<file path="src/rtl/reg_dump_pkg.sv">
// Shared types and constants for the register-dump engine.
// The optional checksum word is enabled with REG_DUMP_CSUM_EN.
package reg_dump_pkg;

    localparam int IDX_W    = 6;
    localparam int ADR_W    = 5;
    localparam int CSUM_IDX = 32;

    typedef enum logic [2:0] {
        IDLE = 3'd0,
        READ = 3'd1,
        SEND = 3'd2,
        CSUM = 3'd3,
        DONE = 3'd4
    } state_e;

endpackage

</file>
<file path="src/rtl/reg_dump_if.sv">
// Control, register-file read port and output stream of the dump engine.
// master = dump engine side, slave = requester / register file / consumer side.
interface reg_dump_if #(parameter int DW = 32) ();
    import reg_dump_pkg::*;

    logic             Start;
    logic             Abort;
    logic [ADR_W-1:0] RdAdr;
    logic [DW-1:0]    RdData;
    logic [DW-1:0]    OutData;
    logic [IDX_W-1:0] OutIdx;
    logic             OutValid;
    logic             OutReady;
    logic             Busy;
    logic             Done;

    modport master (
        input  Start, Abort, RdData, OutReady,
        output RdAdr, OutData, OutIdx, OutValid, Busy, Done
    );

    modport slave (
        output Start, Abort, RdData, OutReady,
        input  RdAdr, OutData, OutIdx, OutValid, Busy, Done
    );

endinterface

</file>
<file path="src/rtl/reg_dump_csum.sv">
// XOR accumulator over the words streamed by reg_dump (built only with REG_DUMP_CSUM_EN).
// Exposes the next value so the checksum word can be loaded on the same edge as the last data transfer.
module reg_dump_csum
    import reg_dump_pkg::*;
#(
    parameter int DW = 32
) (
    input  logic          clk,
    input  logic          rst_n,
    input  logic          clr_s,
    input  logic          en_s,
    input  logic [DW-1:0] din_s,
    output logic [DW-1:0] csum_nxt_s
);

    logic [DW-1:0] csum_r;

    // Next accumulator value: clear has priority over accumulation.
    always_comb begin
        csum_nxt_s = csum_r;
        if (clr_s) begin
            csum_nxt_s = {DW{1'b0}};
        end else if (en_s) begin
            csum_nxt_s = csum_r ^ din_s;
        end else begin
            csum_nxt_s = csum_r;
        end
    end

    // Accumulator register with synchronous active-low reset.
    always_ff @(posedge clk) begin
        if (!rst_n) begin
            csum_r <= {DW{1'b0}};
        end else begin
            csum_r <= csum_nxt_s;
        end
    end

endmodule

</file>
<file path="src/rtl/reg_dump.sv">
// Streams registers 0..NREG-1 out of a combinational register-file read port, one word per two cycles.
// Define REG_DUMP_CSUM_EN to append an XOR checksum word tagged with index NREG.
module reg_dump
    import reg_dump_pkg::*;
#(
    parameter int NREG = 32,
    parameter int DW   = 32
) (
    input  logic CLK,
    input  logic RST_N,
    reg_dump_if.master bus
);

    localparam logic [IDX_W-1:0] LAST_IDX = IDX_W'(NREG - 1);

    state_e           state_r;
    state_e           state_s;
    logic [IDX_W-1:0] idx_r;
    logic [IDX_W-1:0] idx_s;
    logic             xfer_s;
    logic             abort_s;

    logic [ADR_W-1:0] rd_adr_r;
    logic [DW-1:0]    out_data_r;
    logic [IDX_W-1:0] out_idx_r;
    logic             out_valid_r;
    logic             busy_r;
    logic             done_r;

    assign xfer_s  = out_valid_r && bus.OutReady;
    assign abort_s = bus.Abort && (state_r != IDLE);

    // State and index registers.
    always_ff @(posedge CLK) begin
        if (!RST_N) begin
            state_r <= IDLE;
            idx_r   <= {IDX_W{1'b0}};
        end else begin
            state_r <= state_s;
            idx_r   <= idx_s;
        end
    end

    // Next-state logic; abort overrides any transfer in the same cycle.
    always_comb begin
        state_s = state_r;
        idx_s   = idx_r;
        if (abort_s) begin
            state_s = IDLE;
        end else begin
            case (state_r)
                IDLE: begin
                    if (bus.Start) begin
                        state_s = READ;
                        idx_s   = {IDX_W{1'b0}};
                    end else begin
                        state_s = IDLE;
                    end
                end
                READ: state_s = SEND;
                SEND: begin
                    if (!xfer_s) begin
                        state_s = SEND;
                    end else if (idx_r == LAST_IDX) begin
`ifdef REG_DUMP_CSUM_EN
                        state_s = CSUM;
`else
                        state_s = DONE;
`endif
                    end else begin
                        idx_s   = idx_r + 6'd1;
                        state_s = READ;
                    end
                end
                CSUM: begin
`ifdef REG_DUMP_CSUM_EN
                    if (xfer_s) begin
                        state_s = DONE;
                    end else begin
                        state_s = CSUM;
                    end
`else
                    state_s = IDLE;
`endif
                end
                DONE:    state_s = IDLE;
                default: state_s = IDLE;
            endcase
        end
    end

`ifdef REG_DUMP_CSUM_EN
    logic [DW-1:0] csum_nxt_s;

    reg_dump_csum #(.DW(DW)) u_csum (
        .clk       (CLK),
        .rst_n     (RST_N),
        .clr_s     ((state_r == IDLE) && bus.Start),
        .en_s      ((state_r == SEND) && xfer_s && !bus.Abort),
        .din_s     (out_data_r),
        .csum_nxt_s(csum_nxt_s)
    );
`endif

    // Outputs are registered from the next state so RdAdr is already valid during READ.
    always_ff @(posedge CLK) begin
        if (!RST_N) begin
            rd_adr_r    <= {ADR_W{1'b0}};
            out_data_r  <= {DW{1'b0}};
            out_idx_r   <= {IDX_W{1'b0}};
            out_valid_r <= 1'b0;
            busy_r      <= 1'b0;
            done_r      <= 1'b0;
        end else begin
            rd_adr_r <= (state_s == READ) ? idx_s[ADR_W-1:0] : {ADR_W{1'b0}};
            busy_r   <= (state_s != IDLE);
            done_r   <= (state_s == DONE);
            if ((state_r == READ) && (state_s == SEND)) begin
                out_data_r  <= bus.RdData;
                out_idx_r   <= idx_r;
                out_valid_r <= 1'b1;
`ifdef REG_DUMP_CSUM_EN
            end else if ((state_r == SEND) && (state_s == CSUM)) begin
                out_data_r  <= csum_nxt_s;
                out_idx_r   <= IDX_W'(NREG);
                out_valid_r <= 1'b1;
`endif
            end else if ((state_s == SEND) || (state_s == CSUM)) begin
                // Stalled by the consumer: word and tag stay put whatever RdData does.
                out_valid_r <= out_valid_r;
            end else begin
                out_valid_r <= 1'b0;
            end
        end
    end

    assign bus.RdAdr    = rd_adr_r;
    assign bus.OutData  = out_data_r;
    assign bus.OutIdx   = out_idx_r;
    assign bus.OutValid = out_valid_r;
    assign bus.Busy     = busy_r;
    assign bus.Done     = done_r;

endmodule

</file>
<file path="src/flat_wrapper.sv">
// flat-port wrapper written by rule: the top's interface ports become plain ports
module reg_dump_flat import reg_dump_pkg::*;
#(
    parameter int NREG = 32,
    parameter int DW   = 32
)
  (CLK, RST_N, bus_Start, bus_Abort, bus_RdData, bus_OutReady, bus_RdAdr, bus_OutData, bus_OutIdx, bus_OutValid, bus_Busy, bus_Done);
  reg_dump_if #(.DW(DW)) bus_i ();
  input  logic CLK;
  input  logic RST_N;
  input wire logic [$bits(bus_i.Start)-1:0] bus_Start;
  input wire logic [$bits(bus_i.Abort)-1:0] bus_Abort;
  input wire logic [$bits(bus_i.RdData)-1:0] bus_RdData;
  input wire logic [$bits(bus_i.OutReady)-1:0] bus_OutReady;
  output wire logic [$bits(bus_i.RdAdr)-1:0] bus_RdAdr;
  output wire logic [$bits(bus_i.OutData)-1:0] bus_OutData;
  output wire logic [$bits(bus_i.OutIdx)-1:0] bus_OutIdx;
  output wire logic [$bits(bus_i.OutValid)-1:0] bus_OutValid;
  output wire logic [$bits(bus_i.Busy)-1:0] bus_Busy;
  output wire logic [$bits(bus_i.Done)-1:0] bus_Done;
  assign bus_i.Start = bus_Start;
  assign bus_i.Abort = bus_Abort;
  assign bus_i.RdData = bus_RdData;
  assign bus_i.OutReady = bus_OutReady;
  assign bus_RdAdr = bus_i.RdAdr;
  assign bus_OutData = bus_i.OutData;
  assign bus_OutIdx = bus_i.OutIdx;
  assign bus_OutValid = bus_i.OutValid;
  assign bus_Busy = bus_i.Busy;
  assign bus_Done = bus_i.Done;
  reg_dump #(.NREG(NREG), .DW(DW)) u_core (.CLK(CLK), .RST_N(RST_N), .bus(bus_i));
endmodule
</file>
<file path="config.mk">
export PLATFORM = ihp-sg13g2
export DESIGN_NAME = reg_dump_flat
export DESIGN_NICKNAME = d
export VERILOG_FILES = /design/src/rtl/reg_dump_pkg.sv /design/src/rtl/reg_dump_if.sv /design/src/rtl/reg_dump_csum.sv /design/src/rtl/reg_dump.sv /design/src/flat_wrapper.sv
export SDC_FILE = /design/constraint.sdc
export NUM_CORES = 1
export LEC_CHECK = 0
export BUFFER_PORTS_ARGS = -buffer_cell sg13g2_buf_2
export CORE_AREA = 18 18 114 107
export DETAILED_ROUTE_END_ITERATION = 10
export DIE_AREA = 0 0 132 125
export PLACE_DENSITY_LB_ADDON = 0.2
export SYNTH_ARGS = -nofsm -noshare
export SYNTH_HDL_FRONTEND = slang
export SYNTH_SLANG_ARGS = --single-unit
</file>
<file path="constraint.sdc">
create_clock -name CLK -period 2.05 [get_ports CLK]
set_input_delay 0.3075 -clock CLK [delete_from_list [all_inputs] [get_ports CLK]]
set_output_delay 0.3075 -clock CLK [all_outputs]
set_load 0.005 [all_outputs]
</file>
==> results of run 1 <==
-- per-layer routing --
layer / part of all wire / global-route usage / vias up
Metal2: 0.52 / 0.178 / 863
Metal1: - / - / 1122
Metal4: 0.015 / 0 / 0
Metal5: 0 / 0 / -
Metal3: 0.46 / 0.114 / 20
-- cell usage in the layout, fill, tap and decap left out --
master,Yosys,routed
dfrbpq_1,54,54
a221oi_1,1,1
nor4_2,1,1
nor2_1,5,5
nand3b_1,1,1
tiehi,1,54
nor2b_2,1,1
and3_1,1,1
mux2_1,1,1
nor2_2,1,1
nand4_1,2,2
inv_1,9,11
buf_1,8,16
nor3_1,8,8
nor2b_1,3,3
nand3_1,3,3
buf_4,0,9
and2_1,7,7
nand2_1,48,48
buf_2,1,83
and4_1,1,1
or2_1,1,1
o21ai_1,4,4
nand2b_1,40,40
nand2_2,1,1
a22oi_1,2,2
a21oi_1,45,45
-- power by group --
part	internal [mW]	total, mW	switching [mW]
Clock	0.165	0.377	0.212
Sequential	1.45	1.46	0.00813
Combinational	0.0531	0.111	0.0582
Total	1.67	1.94	0.278
-- sequential cells by signal, summed over array words and instances, names as in the netlist --
| name | count |
|---|---|
| u_core.bus.RdAdr | 5 |
| u_core.idx_r | 6 |
| u_core.bus.OutData | 32 |
| u_core.state_r | 3 |
| u_core.bus.Busy | 1 |
| u_core.bus.OutIdx | 6 |
| u_core.bus.OutValid | 1 |
-- tightest hold or removal path, delay by kind of cell --
family,cells,cell delay [ns]
and+or+nand+nor,1,0.03
AOI/OAI and AO/OA,1,0.04
buffers and inverters,1,0.06
-- through the flow --
step                      power, mW  hold WS, ns
final                          1.94        0.238
after floorplan                1.54        0.264
after global routing           2.01        0.221
after detailed placement       1.59        0.297
after CTS                      1.96        0.227
after global placement         1.58        0.291
-- area by class of cell --
cell class,count,area [um^2]
clock buffer,9,131
clock inverter,2,10.9
fill,413,2640
inverter,9,49.0
multi-input combinational,177,1560
sequential,54,2650
tie,54,392
timing repair buffer,99,869
-- worst paths after layout --
path              depth (start not counted)                     end                 start
hold / removal                            3   u_core.bus.OutData[6]         bus_RdData[6]
setup / recovery                          7  u_core.bus.OutData[25]     u_core.state_r[0]
setup reg to reg                          7  u_core.bus.OutData[25]     u_core.state_r[0]
hold reg to reg                           2    u_core.bus.OutIdx[3]  u_core.bus.OutIdx[3]
-- logic make-up after synthesis --
family                 share of synthesized area
AOI/OAI and AO/OA                          0.109
other                                    0.00165
and+or+nand+nor                            0.242
muxes                                    0.00412
buffers and inverters                     0.0424
DFF                                        0.601
==> key figures, run 1 <==
Synthesis
  • Post-Synthesis Cells: 253
  • Area leader, netlist: dfrbpq_1
  • Most frequent cell after synthesis: dfrbpq_1
  • Mapped Avg Cell Area: 17.4 um^2
  • Register area share after synthesis: 0.601
  • Yosys warnings: 1
  • Yosys cell types: 27
  • Commonest cells in the netlist: dfrbpq_1 (54), nand2_1 (48), a21oi_1 (45)
  • Synth area leaders: dfrbpq_1 (60%), a21oi_1 (9.3%), nand2b_1 (8.2%)
  • Main synth FF type: dfrbpq_1
  • Share of the synthesized area in the top cell type: 0.601
  • Post-synthesis register bit count: 54
  • Netlist Area Pre-Place: 4400 um^2

Layout
  • Area growth syn-to-layout: 28.6%
  • Diodes inserted: 0
  • Finished Cell Area: 5660 um^2
  • Core Util, Final: 0.682
  • Nets@finish: 441
  • Post-Layout Cell Count: 404
  • Layout cell share with drive strength beyond 1: 0.238

Setup path
  • CP cell instances: inv_1 -> nor4_2 -> buf_1 -> buf_1 -> buf_1 -> nand2_1 -> a21oi_1
  • Critical-path top delay cell: nor4_2
  • Worst path arrival time: 1.39 ns
  • CP Capture Type: flop
  • CP top delay family: buffers and inverters
  • Critical path peak fanout: 8
  • Flop2flop setup slack: 0.76 ns
  • Crit path required time: 2.15 ns
  • Buf/Inv on CP: 4
  • CP dominant cell by count: buf_1
  • CP max stage delay: 0.22 ns
  • CP Launch Type: flop
  • Setup CP Type: reg2reg

STA
  • Min Tclk post-route: 1.29 ns
  • Final setup viols: 0
  • Post-layout worst setup margin: 0.760 ns
  • Worst-Margin Slew: 0.227 ns
  • Maximum operating frequency: 775 MHz
  • Final worst-path cycle share: 0.629
  • Final Skew: 0.00706 ns
  • Max_slew headroom: 0.909
  • Setup TNS: 0 ns
  • Max Slew Vio Count: 0
  • Final Hold Viols: 0
  • Max-fanout violation count: 0
  • RSZ-0062 raised after global routing: false

Floorplanning
  • Die Ht: 125 um
  • Die Wd: 132 um
  • FP Rows: 23
  • IO Pins: 83
  • Core footprint: 8300 um^2
  • Die area: 16500 um^2
  • Initial Util: 0.530
  • Tap cells: 0

Detailed routing
  • Total iterations of the first detailed-routing run: 4
  • Routed via count: 2005
  • DRT antenna net count: 0
  • DR WL Metal4: 126 um
  • Routed wl Metal3: 3790 um
  • Initial DRC Count: 62
  • WL Metal2: 4320 um
  • Drc violations: 0
  • Wirelength, routed: 8230 um
  • WL/cell: 20.4 um
  • Via/cell ratio: 4.96

Global routing
  • Initial antenna violation count: 0
  • Largest net degree at the start of global routing: 9
  • Tot GR Track Use: 0.0709
  • First-pass GRT wire length: 12900 um
  • Global route total overflow: 0
  • Vias in the first global route: 2113

Status
  • Outcome: finished, final reports clean

CTS
  • CTS buffer count: 9
  • CTS Sinks: 54
  • Quantity of hold-fixing buffers added after cts: 0
  • Clk Latency, worst-skew pair: 0.23 ns
  • CTS tree: done
  • Clock root cell: buf_4
  • Longest Clk Path Bufs: 2
  • Gates resized, CTS repair: 0
  • Post CTS Setup Buffer Count: 0
  • H-tree Lvls: 3
  • Clock transition at the registers of the reported paths: 0.05 ns

Placed design
  • Placer Congestion: 0.510
  • DP Cell Count: 393
  • Detailed placement HPWL: 6730 um
  • DP Area: 5520 um^2
  • Port Buffers: 82
  • Dpl ws: 0.687 ns

Power and ir drop
  • Power density cells: 343 nW/um^2
  • Peak VDD IR: 2850 uV
  • Leak: 191 nW

Min path
  • Hold crit path type: in2reg

Run
  • Max Cap Viol: 0
Note: power is estimated with default switching activity, not from simulation.
==> inputs of run 2 (changes only) <==
- CORE_AREA: 18 18 114 107 -> 18 18 123 115
- DIE_AREA: 0 0 132 125 -> 0 0 141 133
- clock period: 2.05 -> 1.13 ns (I/O delays scaled with it)
==> run 2 against run 1 <==
  * Setup slack worse by 0.71 ns
  * Routed wire length increased by 5.5%
  * Total power up 83%
  * Die area grew 14%
  * Fmax is 19% higher
  * Sequential cell count is the same
  * Critical path depth down 1
  * First-iteration DRC count up 60%
  * Global-route usage is 0.61 points lower
  * Final cell count grew 4.5%
  * Non-clock buffer count is 18 higher
  * Cell area is 3.8% higher
  * Critical path type unchanged
  * Highest routed layer unchanged
==> key figures, run 2 (synthesis gave the netlist of run 1 again) <==
STA
  • Min Tclk post-route: 1.08 ns
  • Final setup viols: 0
  • Final worst-path cycle share: 0.957
  • Max_slew headroom: 0.916
  • Final Skew: 0.00506 ns
  • Max Slew Vio Count: 0
  • Final Hold Viols: 0
  • Worst-Margin Slew: 0.210 ns
  • Maximum operating frequency: 925 MHz
  • Setup TNS: 0 ns
  • Max-fanout violation count: 0
  • RSZ-0062 raised after global routing: true
  • Final hold slack: 0.0998 ns

Global routing
  • Global route total overflow: 0
  • Grt Metal3 use: 0.106
  • Largest net degree at the start of global routing: 9
  • Vias in the first global route: 2115
  • First-pass GRT wire length: 13400 um
  • Tot GR Track Use: 0.0647
  • Metal4 usage: 0
  • Busiest grt layer: Metal2
  • Initial antenna violation count: 0
  • Metal2 Track Usage GR: 0.158

Floorplanning
  • Tap cells: 0
  • Die Wd: 141 um
  • IO Pins: 83
  • Core footprint: 9890 um^2
  • Die Ht: 133 um
  • Die area: 18800 um^2
  • FP Rows: 25
  • Initial Util: 0.445

Placed design
  • Port Buffers: 82
  • Detailed placement HPWL: 6960 um
  • DP Area: 5620 um^2
  • Placer Congestion: 0.510
  • DP Cell Count: 403

Min path
  • Hold crit path type: in2reg

Detailed routing
  • Drc violations: 0
  • Wirelength, routed: 8690 um
  • Total iterations of the first detailed-routing run: 4
  • DRT antenna net count: 0
  • Via/cell ratio: 4.94
  • DR WL Metal4: 118 um
  • Routed via count: 2084
  • Initial DRC Count: 99
  • WL/cell: 20.6 um
  • WL Metal2: 4630 um
  • Routed wl Metal3: 3940 um

Layout
  • Core Util, Final: 0.594
  • Multi-input gate area: 1580 um^2
  • Diodes inserted: 0
  • Max reg flops: 32
  • Fillers: 559
  • Nets@finish: 459
  • Commonest non-fill, non-tap cell in the layout: buf_2
  • Seq. cell area: 2650 um^2
  • Finished Cell Area: 5880 um^2
  • Post-Layout Cell Count: 422
  • Area growth syn-to-layout: 33.5%
  • Layout cell share with drive strength beyond 1: 0.270
  • Commonest non-fill, non-tap cells in the layout: buf_2 (93), tiehi (54), dfrbpq_1 (53), nand2_1 (48), a21oi_1 (44)

Setup path
  • CP Capture Type: flop
  • Crit path required time: 1.23 ns
  • Setup CP Type: reg2reg
  • Worst path arrival time: 1.19 ns
  • Critical path peak fanout: 7
  • CP Launch Type: flop

Power and ir drop
  • Leak: 275 nW
  • Power density cells: 605 nW/um^2
  • Peak VDD IR: 6800 uV

CTS
  • CTS Sinks: 54
  • Clock root cell: buf_4
  • CTS tree: done
  • CTS buffer count: 9
  • Clk Latency, worst-skew pair: 0.23 ns
  • Clock transition at the registers of the reported paths: 0.05 ns
  • Longest Clk Path Bufs: 2
  • H-tree Lvls: 3

Run
  • Max Cap Viol: 0

Status
  • Outcome: finished, final reports clean
## run 2: worst max-delay path: stages (launching register included)
cell      delay [ns]
dfrbpq_1        0.21
nor2_2          0.13
nand4_1         0.18
o21ai_1         0.17
nand2_2         0.11
buf_1           0.09
nor2_1          0.05
## run 2: path summary, 6_finish.rpt
check	startpoint	to	slack (ns)	cells after the start
max reg2reg	u_core.state_r[2]	u_core.bus.RdAdr[3]	0.05	6
min	bus_RdData[4]	u_core.bus.OutData[4]	0.1	3
min reg2reg	u_core.bus.OutIdx[4]	u_core.bus.OutIdx[4]	0.30	2
max	u_core.state_r[2]	u_core.bus.RdAdr[3]	0.05	6
## run 2: power by group
part / internal (mW) / switching (mW) / total (mW)
clock: 0.299 / 0.390 / 0.689
sequential: 2.63 / 0.0143 / 2.64
combinational: 0.114 / 0.110 / 0.224
## run 2: metal layers
layer   part of all wire  vias up
Metal2              0.53      897
Metal1                 -     1161
Metal3              0.45       26
Metal5                 0        -
Metal4             0.014        0
## run 2: area by class of cell
| cell class | count | area share |
|---|---|---|
| sequential | 54 | 0.450 |
| multi-input combinational | 177 | 0.268 |
| timing repair buffer | 117 | 0.182 |
| tie | 54 | 0.0667 |
| clock buffer | 9 | 0.0222 |
| inverter | 9 | 0.00833 |
| clock inverter | 2 | 0.00185 |
## run 2: repair_timing
action                                  in CTS  in global routing
resized for setup                            0                 15
endpoints found under the setup margin       5                 21
setup buffers                                6                  2
pin swaps                                    3                  3
hold buffers                                 0                  0
## run 2: stage by stage
step | setup WS (ns) | total power, mW
floorplan | 0.150 | 2.79
global placement | 0.102 | 2.88
detailed placement | -0.0162 | 2.89
CTS | 0.0373 | 3.58
global route | -0.00907 | 3.69
finish | 0.0485 | 3.56
